==> src/rtl/pipeline_stall_controller_pkg.sv <==
// Shared types for the pipeline stall controller: miss-tracking FSM states and perf counter bundle.
// The perf counter bundle is only consumed when STALL_PERF_CTR_EN is defined.
package pipeline_stall_controller_pkg;

    typedef enum logic [1:0] {
        RUN     = 2'd0,
        WAIT_I  = 2'd1,
        WAIT_D  = 2'd2,
        WAIT_ID = 2'd3
    } stall_state_t;

    localparam int PERF_W = 32;

    typedef struct packed {
        logic [PERF_W-1:0] i_stall_cyc;
        logic [PERF_W-1:0] d_stall_cyc;
        logic [PERF_W-1:0] bubbles;
        logic [PERF_W-1:0] flushes;
    } perf_ctr_t;

    // The FSM only remembers which misses are still open this cycle.
    function automatic stall_state_t next_stall_state(input logic i_stall, input logic d_stall);
        case ({i_stall, d_stall})
            2'b10:   return WAIT_I;
            2'b01:   return WAIT_D;
            2'b11:   return WAIT_ID;
            default: return RUN;
        endcase
    endfunction

endpackage

==> src/rtl/pipeline_stall_controller_if.sv <==
// Hazard/cache handshake bundle and pipeline enables of the stall controller.
// STALL_PERF_CTR_EN adds the four performance counter outputs.
interface pipeline_stall_controller_if #(
    parameter int CTR_W = 32
);
    logic load_use_stall;
    logic branch_taken;
    logic icache_req;
    logic icache_resp;
    logic dcache_req;
    logic dcache_resp;
    logic load_pc;
    logic load_if_id;
    logic load_id_ex;
    logic load_ex_mem;
    logic load_mem_wb;
    logic flush_if_id;
    logic bubble_id_ex;
    logic timeout_err;
`ifdef STALL_PERF_CTR_EN
    logic [CTR_W-1:0] perf_i_stall_cyc;
    logic [CTR_W-1:0] perf_d_stall_cyc;
    logic [CTR_W-1:0] perf_bubbles;
    logic [CTR_W-1:0] perf_flushes;
`endif

    modport master (
        output load_use_stall, branch_taken, icache_req, icache_resp, dcache_req, dcache_resp,
        input  load_pc, load_if_id, load_id_ex, load_ex_mem, load_mem_wb,
        input  flush_if_id, bubble_id_ex, timeout_err
`ifdef STALL_PERF_CTR_EN
        , input perf_i_stall_cyc, perf_d_stall_cyc, perf_bubbles, perf_flushes
`endif
    );

    modport slave (
        input  load_use_stall, branch_taken, icache_req, icache_resp, dcache_req, dcache_resp,
        output load_pc, load_if_id, load_id_ex, load_ex_mem, load_mem_wb,
        output flush_if_id, bubble_id_ex, timeout_err
`ifdef STALL_PERF_CTR_EN
        , output perf_i_stall_cyc, perf_d_stall_cyc, perf_bubbles, perf_flushes
`endif
    );

endinterface

==> src/rtl/pipeline_stall_controller_perf_counters.sv <==
// Wrapping per-event cycle counters: bit 0 i_stall, 1 d_stall, 2 bubble, 3 flush.
// Instantiated by the stall controller only when STALL_PERF_CTR_EN is defined.
module stall_perf_counters
    import pipeline_stall_controller_pkg::*;
#(
    parameter int CTR_W = 32
) (
    input  logic      clk,
    input  logic      rst,
    input  logic [3:0] event_vec,
    output perf_ctr_t perf
);

    logic [CTR_W-1:0] cnt_reg [4];

    generate
        for (genvar gi = 0; gi < 4; gi++) begin : g_ctr
            always_ff @(posedge clk or posedge rst) begin
                if (rst) begin
                    cnt_reg[gi] <= '0;
                end else if (event_vec[gi]) begin
                    cnt_reg[gi] <= cnt_reg[gi] + CTR_W'(1);
                end
            end
        end
    endgenerate

    assign perf.i_stall_cyc = PERF_W'(cnt_reg[0]);
    assign perf.d_stall_cyc = PERF_W'(cnt_reg[1]);
    assign perf.bubbles     = PERF_W'(cnt_reg[2]);
    assign perf.flushes     = PERF_W'(cnt_reg[3]);

endmodule

==> src/rtl/pipeline_stall_controller.sv <==
// Owns every pipeline register enable: freezes on cache misses, squashes on redirects, bubbles on load-use.
// Optional STALL_PERF_CTR_EN adds stall/bubble/flush performance counters.
module pipeline_stall_controller
    import pipeline_stall_controller_pkg::*;
#(
    parameter int TIMEOUT_CYCLES = 1024,
    parameter int CTR_W          = 32
) (
    input  logic                        clk,
    input  logic                        rst,
    pipeline_stall_controller_if.slave  bus
);

    localparam int CNT_W = $clog2(TIMEOUT_CYCLES + 1);
    localparam logic [CNT_W-1:0] CNT_MAX = CNT_W'(TIMEOUT_CYCLES);

    stall_state_t     state_reg, state_next;
    logic [CNT_W-1:0] wait_cnt_reg, wait_cnt_next;
    logic             timeout_reg, timeout_next;
    logic             i_stall, d_stall, freeze;
    logic             bubble_evt, flush_evt;

    assign i_stall = bus.icache_req & ~bus.icache_resp;
    assign d_stall = bus.dcache_req & ~bus.dcache_resp;
    assign freeze  = i_stall | d_stall;

    always_ff @(posedge clk or posedge rst) begin
        if (rst) begin
            state_reg    <= RUN;
            wait_cnt_reg <= '0;
            timeout_reg  <= 1'b0;
        end else begin
            state_reg    <= state_next;
            wait_cnt_reg <= wait_cnt_next;
            timeout_reg  <= timeout_next;
        end
    end

    // Counter value is the length of the current uninterrupted wait, including this cycle.
    always_comb begin
        state_next    = next_stall_state(i_stall, d_stall);
        wait_cnt_next = '0;
        if (state_next != RUN) begin
            if (state_reg == RUN) begin
                wait_cnt_next = CNT_W'(1);
            end else if (wait_cnt_reg == CNT_MAX) begin
                wait_cnt_next = wait_cnt_reg;
            end else begin
                wait_cnt_next = wait_cnt_reg + CNT_W'(1);
            end
        end
        timeout_next = timeout_reg | (wait_cnt_next == CNT_MAX);
    end

    always_comb begin
        bus.load_pc      = 1'b1;
        bus.load_if_id   = 1'b1;
        bus.load_id_ex   = 1'b1;
        bus.load_ex_mem  = 1'b1;
        bus.load_mem_wb  = 1'b1;
        bus.flush_if_id  = 1'b0;
        bus.bubble_id_ex = 1'b0;
        bubble_evt       = 1'b0;
        flush_evt        = 1'b0;
        if (rst || freeze) begin
            bus.load_pc     = 1'b0;
            bus.load_if_id  = 1'b0;
            bus.load_id_ex  = 1'b0;
            bus.load_ex_mem = 1'b0;
            bus.load_mem_wb = 1'b0;
        end else if (bus.branch_taken) begin
            // The stalled consumer is on the wrong path, so the redirect beats load-use.
            bus.flush_if_id  = 1'b1;
            bus.bubble_id_ex = 1'b1;
            flush_evt        = 1'b1;
        end else if (bus.load_use_stall) begin
            bus.load_pc      = 1'b0;
            bus.load_if_id   = 1'b0;
            bus.bubble_id_ex = 1'b1;
            bubble_evt       = 1'b1;
        end
    end

    assign bus.timeout_err = timeout_reg;

`ifdef STALL_PERF_CTR_EN
    perf_ctr_t perf;

    stall_perf_counters #(
        .CTR_W (CTR_W)
    ) u_perf (
        .clk       (clk),
        .rst       (rst),
        .event_vec ({flush_evt, bubble_evt, d_stall, i_stall}),
        .perf      (perf)
    );

    assign bus.perf_i_stall_cyc = perf.i_stall_cyc[CTR_W-1:0];
    assign bus.perf_d_stall_cyc = perf.d_stall_cyc[CTR_W-1:0];
    assign bus.perf_bubbles     = perf.bubbles[CTR_W-1:0];
    assign bus.perf_flushes     = perf.flushes[CTR_W-1:0];
`endif

endmodule

==> src/flat_wrapper.sv <==
// flat-port wrapper written by rule: the top's interface ports become plain ports
module pipeline_stall_controller_flat import pipeline_stall_controller_pkg::*;
#(
    parameter int TIMEOUT_CYCLES = 1024,
    parameter int CTR_W          = 32
)
  (clk, rst, bus_load_use_stall, bus_branch_taken, bus_icache_req, bus_icache_resp, bus_dcache_req, bus_dcache_resp, bus_load_pc, bus_load_if_id, bus_load_id_ex, bus_load_ex_mem, bus_load_mem_wb, bus_flush_if_id, bus_bubble_id_ex, bus_timeout_err);
  pipeline_stall_controller_if #(.CTR_W(CTR_W)) bus_i ();
  input  logic clk;
  input  logic rst;
  input wire logic [$bits(bus_i.load_use_stall)-1:0] bus_load_use_stall;
  input wire logic [$bits(bus_i.branch_taken)-1:0] bus_branch_taken;
  input wire logic [$bits(bus_i.icache_req)-1:0] bus_icache_req;
  input wire logic [$bits(bus_i.icache_resp)-1:0] bus_icache_resp;
  input wire logic [$bits(bus_i.dcache_req)-1:0] bus_dcache_req;
  input wire logic [$bits(bus_i.dcache_resp)-1:0] bus_dcache_resp;
  output wire logic [$bits(bus_i.load_pc)-1:0] bus_load_pc;
  output wire logic [$bits(bus_i.load_if_id)-1:0] bus_load_if_id;
  output wire logic [$bits(bus_i.load_id_ex)-1:0] bus_load_id_ex;
  output wire logic [$bits(bus_i.load_ex_mem)-1:0] bus_load_ex_mem;
  output wire logic [$bits(bus_i.load_mem_wb)-1:0] bus_load_mem_wb;
  output wire logic [$bits(bus_i.flush_if_id)-1:0] bus_flush_if_id;
  output wire logic [$bits(bus_i.bubble_id_ex)-1:0] bus_bubble_id_ex;
  output wire logic [$bits(bus_i.timeout_err)-1:0] bus_timeout_err;
  assign bus_i.load_use_stall = bus_load_use_stall;
  assign bus_i.branch_taken = bus_branch_taken;
  assign bus_i.icache_req = bus_icache_req;
  assign bus_i.icache_resp = bus_icache_resp;
  assign bus_i.dcache_req = bus_dcache_req;
  assign bus_i.dcache_resp = bus_dcache_resp;
  assign bus_load_pc = bus_i.load_pc;
  assign bus_load_if_id = bus_i.load_if_id;
  assign bus_load_id_ex = bus_i.load_id_ex;
  assign bus_load_ex_mem = bus_i.load_ex_mem;
  assign bus_load_mem_wb = bus_i.load_mem_wb;
  assign bus_flush_if_id = bus_i.flush_if_id;
  assign bus_bubble_id_ex = bus_i.bubble_id_ex;
  assign bus_timeout_err = bus_i.timeout_err;
  pipeline_stall_controller #(.TIMEOUT_CYCLES(TIMEOUT_CYCLES), .CTR_W(CTR_W)) u_core (.clk(clk), .rst(rst), .bus(bus_i));
endmodule
==> config.mk <==
export PLATFORM = asap7
export DESIGN_NAME = pipeline_stall_controller_flat
export DESIGN_NICKNAME = d
export VERILOG_FILES = /design/src/rtl/pipeline_stall_controller_pkg.sv /design/src/rtl/pipeline_stall_controller_if.sv /design/src/rtl/pipeline_stall_controller_perf_counters.sv /design/src/rtl/pipeline_stall_controller.sv /design/src/flat_wrapper.sv
export SDC_FILE = /design/constraint.sdc
export NUM_CORES = 1
export LEC_CHECK = 0
export BUFFER_PORTS_ARGS = -buffer_cell BUFx2_ASAP7_75t_R
export CORE_MARGIN = 1
export CORE_UTILIZATION = 32
export CORNER = TC
export DETAILED_ROUTE_END_ITERATION = 10
export HOLD_SLACK_MARGIN = 3.0
export PLACE_DENSITY = 0.63
export SLEW_MARGIN = 20
export SYNTH_ARGS = -nofsm -noshare
export SYNTH_HDL_FRONTEND = slang
export SYNTH_SLANG_ARGS = --single-unit
==> constraint.sdc <==
# times in ps, capacitances in fF
create_clock -name clk -period 330 [get_ports clk]
set_clock_uncertainty 5 [all_clocks]
set_input_delay 16.5 -clock clk [delete_from_list [all_inputs] [get_ports clk]]
set_output_delay 16.5 -clock clk [all_outputs]
set_load 5 [all_outputs]
==> summary.md <==
| Metric | Value |
|---|---|
| Run status | `finished clean` |
| Layout Area Growth over Synthesis | `26.1%` |
| IO buf count | `15` |
| Ys Warns | `1` |
| XOR/XNOR share of the synthesized area | `7.78%` |
| CP Class | `flip-flop to flip-flop` |
| Vias after detailed routing | `819` |
| Max-capacitance violation count | `0` |
| Initial Utilization | `33.8%` |
| Avg Cell Area, Syn | `~0.15 um2` |
| M3 GRT Util | `7.91%` |
| Global-route usage over all layers | `roughly 4.0%` |
| # setup viols final | `0` |
| Most frequent cells in the layout | `BUFx2 (23), DFFASRHQNx1 (14), TIEHIx1 (14), INVx1 (8), AND2x2 (8)` |
| Placement Setup Slack | `38.9 ps` |
| Vias in the first global route | `812` |
| Endpoints failing hold | `0` |
| Arrival @ worst endpoint | `328 ps` |
| Post-synthesis sequential area ratio | `42.9%` |
| Sink Count | `14` |
| FF-to-FF Start | `u_core.wait_cnt_reg[3]` |
| Crit end category | `flip-flop` |
| Clock Path Buffers | `2` |
| CP max FO | `7` |
| Final Critical Period | `294 ps` |
| Via density | `5.15` |
| Crit share post-route | `between 80% and 90%` |
| Pre-antenna DRT Iters | `2` |
| Final WL | `192 um` |
| Worst setup SP type | `flip-flop` |
| Mapped cell area | `~12 um2` |
| H-Tree Depth | `1` |
| Grt M4 use | `1.41%` |
| Initial DRC count | `41` |
| Die H | `8.22 um` |
| RSZ-0062 raised after global routing | `false` |
| Cell variety after synth | `25` |
| Wire per inst | `about 1.2 um` |
| Reg2reg path depth | `5` |
| Setup tns final | `0 ps` |
| M2 Usage GRT | `~7.8%` |
| Commonest non-fill, non-tap cell in the layout | `BUFx2` |
| Static leakage | `~10 nW` |
| Worst EP required | `approximately 360 ps` |
| Core area | `between 30 and 40 um2` |
| Ports | `16` |
| Fraction of the mapped netlist area in simple logic gates | `29.0%` |
| TritonCTS clock tree | `done` |
| Core Rows | `22` |
| Largest net degree at the start of global routing | `17` |
| FF-to-FF setup slack | `36 ps` |
| Inserted Clock Buffers | `3` |
| Max-slew headroom | `69.2%` |
| Antenna cells | `0` |
| Compound-cell area share of the yosys netlist | `11.8%` |
| Routability cong. | `0.474` |
| Clock transition at path regs | `24 ps` |
| Largest family of logic cells by synthesized area | `simple AND/OR/NAND/NOR gates` |
| Remaining Overflow, GRT | `0` |
| Critical R2R Capture | `u_core.bus.timeout_err` |
| PwrDens | `4890 nW/um2` |
| Die Wd | `8.22 um` |
| # DRC | `0` |
| Nets | `125` |
| Share of cells above drive strength 1 | `42.6%` |
| Gr busiest metal | `M3` |
| Dpl hpwl | `151 um` |
| Final worst slack | `36.0 ps` |
| Clock Latency Late Sink | `42 ps` |
| Root Driver | `BUFx2` |
| Worst hold path type | `input pin to asynchronous set/reset pin` |
| First-pass GRT wire length | `337 um` |
| Worst vdd ir | `about 1 mV` |
| Max Clock Freq | `about 3400 MHz` |
| Adder-Cell Fraction of Synth Area | `0%` |
| Max FFs per register | `11` |
| Post-Syn Instances | `just over 80` |
| Post-route ant nets | `0` |
| Max-slew violations | `0` |
| Yosys reg bits | `14` |
| Die area | `67.5 um2` |
| Worst slew pin tran | `98.6 ps` |
| Post-CTS Resized | `0` |
==> power by group <==
| part | internal [mW] | switching (mW) | total (mW) | leakage [nW] |
|---|---|---|---|---|
| combinational | 0.00854 | 0.0125 | 0.0211 | 8.05 |
| sequential | 0.0301 | 0.000598 | 0.0307 | 2.04 |
| clock | 0.00942 | 0.0150 | 0.0245 | 0.205 |
==> metrics by stage <==
step | cell area [um2] | hold slack (ps) | std cells | total power [mW] | util [%]
2_1_floorplan | 12.9 | 18.3 | 94 | 0.0476 | -
3_3_place_gp | 15.0 | 37.6 | 151 | 0.0516 | 41.0
3_5_place_dp | 15.0 | 38.2 | 151 | 0.0518 | 41.0
4_1_cts | 15.6 | 3.28 | 159 | 0.0773 | 42.6
5_1_grt | 15.6 | 3.46 | 159 | 0.0798 | 42.6
6_report | 15.6 | 3.16 | 159 | 0.0762 | 42.6
==> per-layer routing <==
metal	part of all wire, %	wire length [um]	vias to the layer above
M4	7.8	15	18
M7	0	0	-
M1	-	-	328
M5	6.3	12	0
M3	49	95	50
M6	0	0	0
M2	36	69	423
==> synth_stat cells <==
cell          n  area [um2]
OR3x1         2       0.175
AND3x1        5       0.437
NAND2x1       3       0.262
BUFx6f        3       0.437
AO31x2        1       0.233
AND2x2        8       0.700
AOI22x1       1       0.146
OA211x2       1       0.117
AND4x1        2       0.204
OR5x1         2       0.233
TIEHIx1       1      0.0437
INVx1         8       0.350
DFFASRHQNx1  14        5.31
AO21x1        1      0.0875
NOR3x1        5       0.802
XOR2x2        4       0.642
XNOR2x2       2       0.321
OR4x1         3       0.306
NOR2x1        3       0.262
OAI21x1       2       0.233
OA21x2        4       0.408
AND5x1        1       0.117
BUFx2         3       0.219
OR2x2         1      0.0875
AO211x2       1       0.233
==> logic make-up (layout without fill, tap and decap cells) <==
| kind of cell | after synthesis | after routing |
|---|---|---|
| AO/OA/AOI/OAI | 11 | 11 |
| buffers and inverters | 14 | 35 |
| AND/OR/NAND/NOR | 35 | 35 |
| other | 1 | 14 |
| flip-flops | 14 | 14 |
| XOR/XNOR | 6 | 6 |
==> worst max-delay path by stage <==
stage | end | slack, ps | depth (start not counted) | from
2_1_floorplan | u_core.bus.timeout_err | 42 | 6 | u_core.wait_cnt_reg[1]
3_3_place_gp | u_core.bus.timeout_err | 41 | 5 | u_core.wait_cnt_reg[3]
3_5_place_dp | u_core.bus.timeout_err | 39 | 5 | u_core.wait_cnt_reg[3]
5_1_grt | u_core.bus.timeout_err | 31 | 5 | u_core.wait_cnt_reg[4]
6_report | u_core.bus.timeout_err | 36 | 5 | u_core.wait_cnt_reg[3]
4_1_cts | u_core.bus.timeout_err | 36 | 5 | u_core.wait_cnt_reg[3]
==> final cells by class <==
class	count	area, um2
flip-flops and latches	14	5.31
repair buffers	24	1.81
fillers	177	21.0
tie cells	14	0.612
well taps	44	1.28
multi-input cells	52	6.01
inverters	8	0.350
clock buffers	3	0.219
==> what timing repair did <==
action                    4_1_cts  5_1_grt
setup buffers                   0        0
hold buffers                    5        0
hold endpoints to repair       16        0
==> critical path, cell delays in order (launching register included) <==
cell	delay, ps
DFFASRHQNx1	76
OR5x1	74
OA21x2	34
OR4x1	41
OA211x2	41
AO31x2	19
Power figures use the tool's default switching activity.
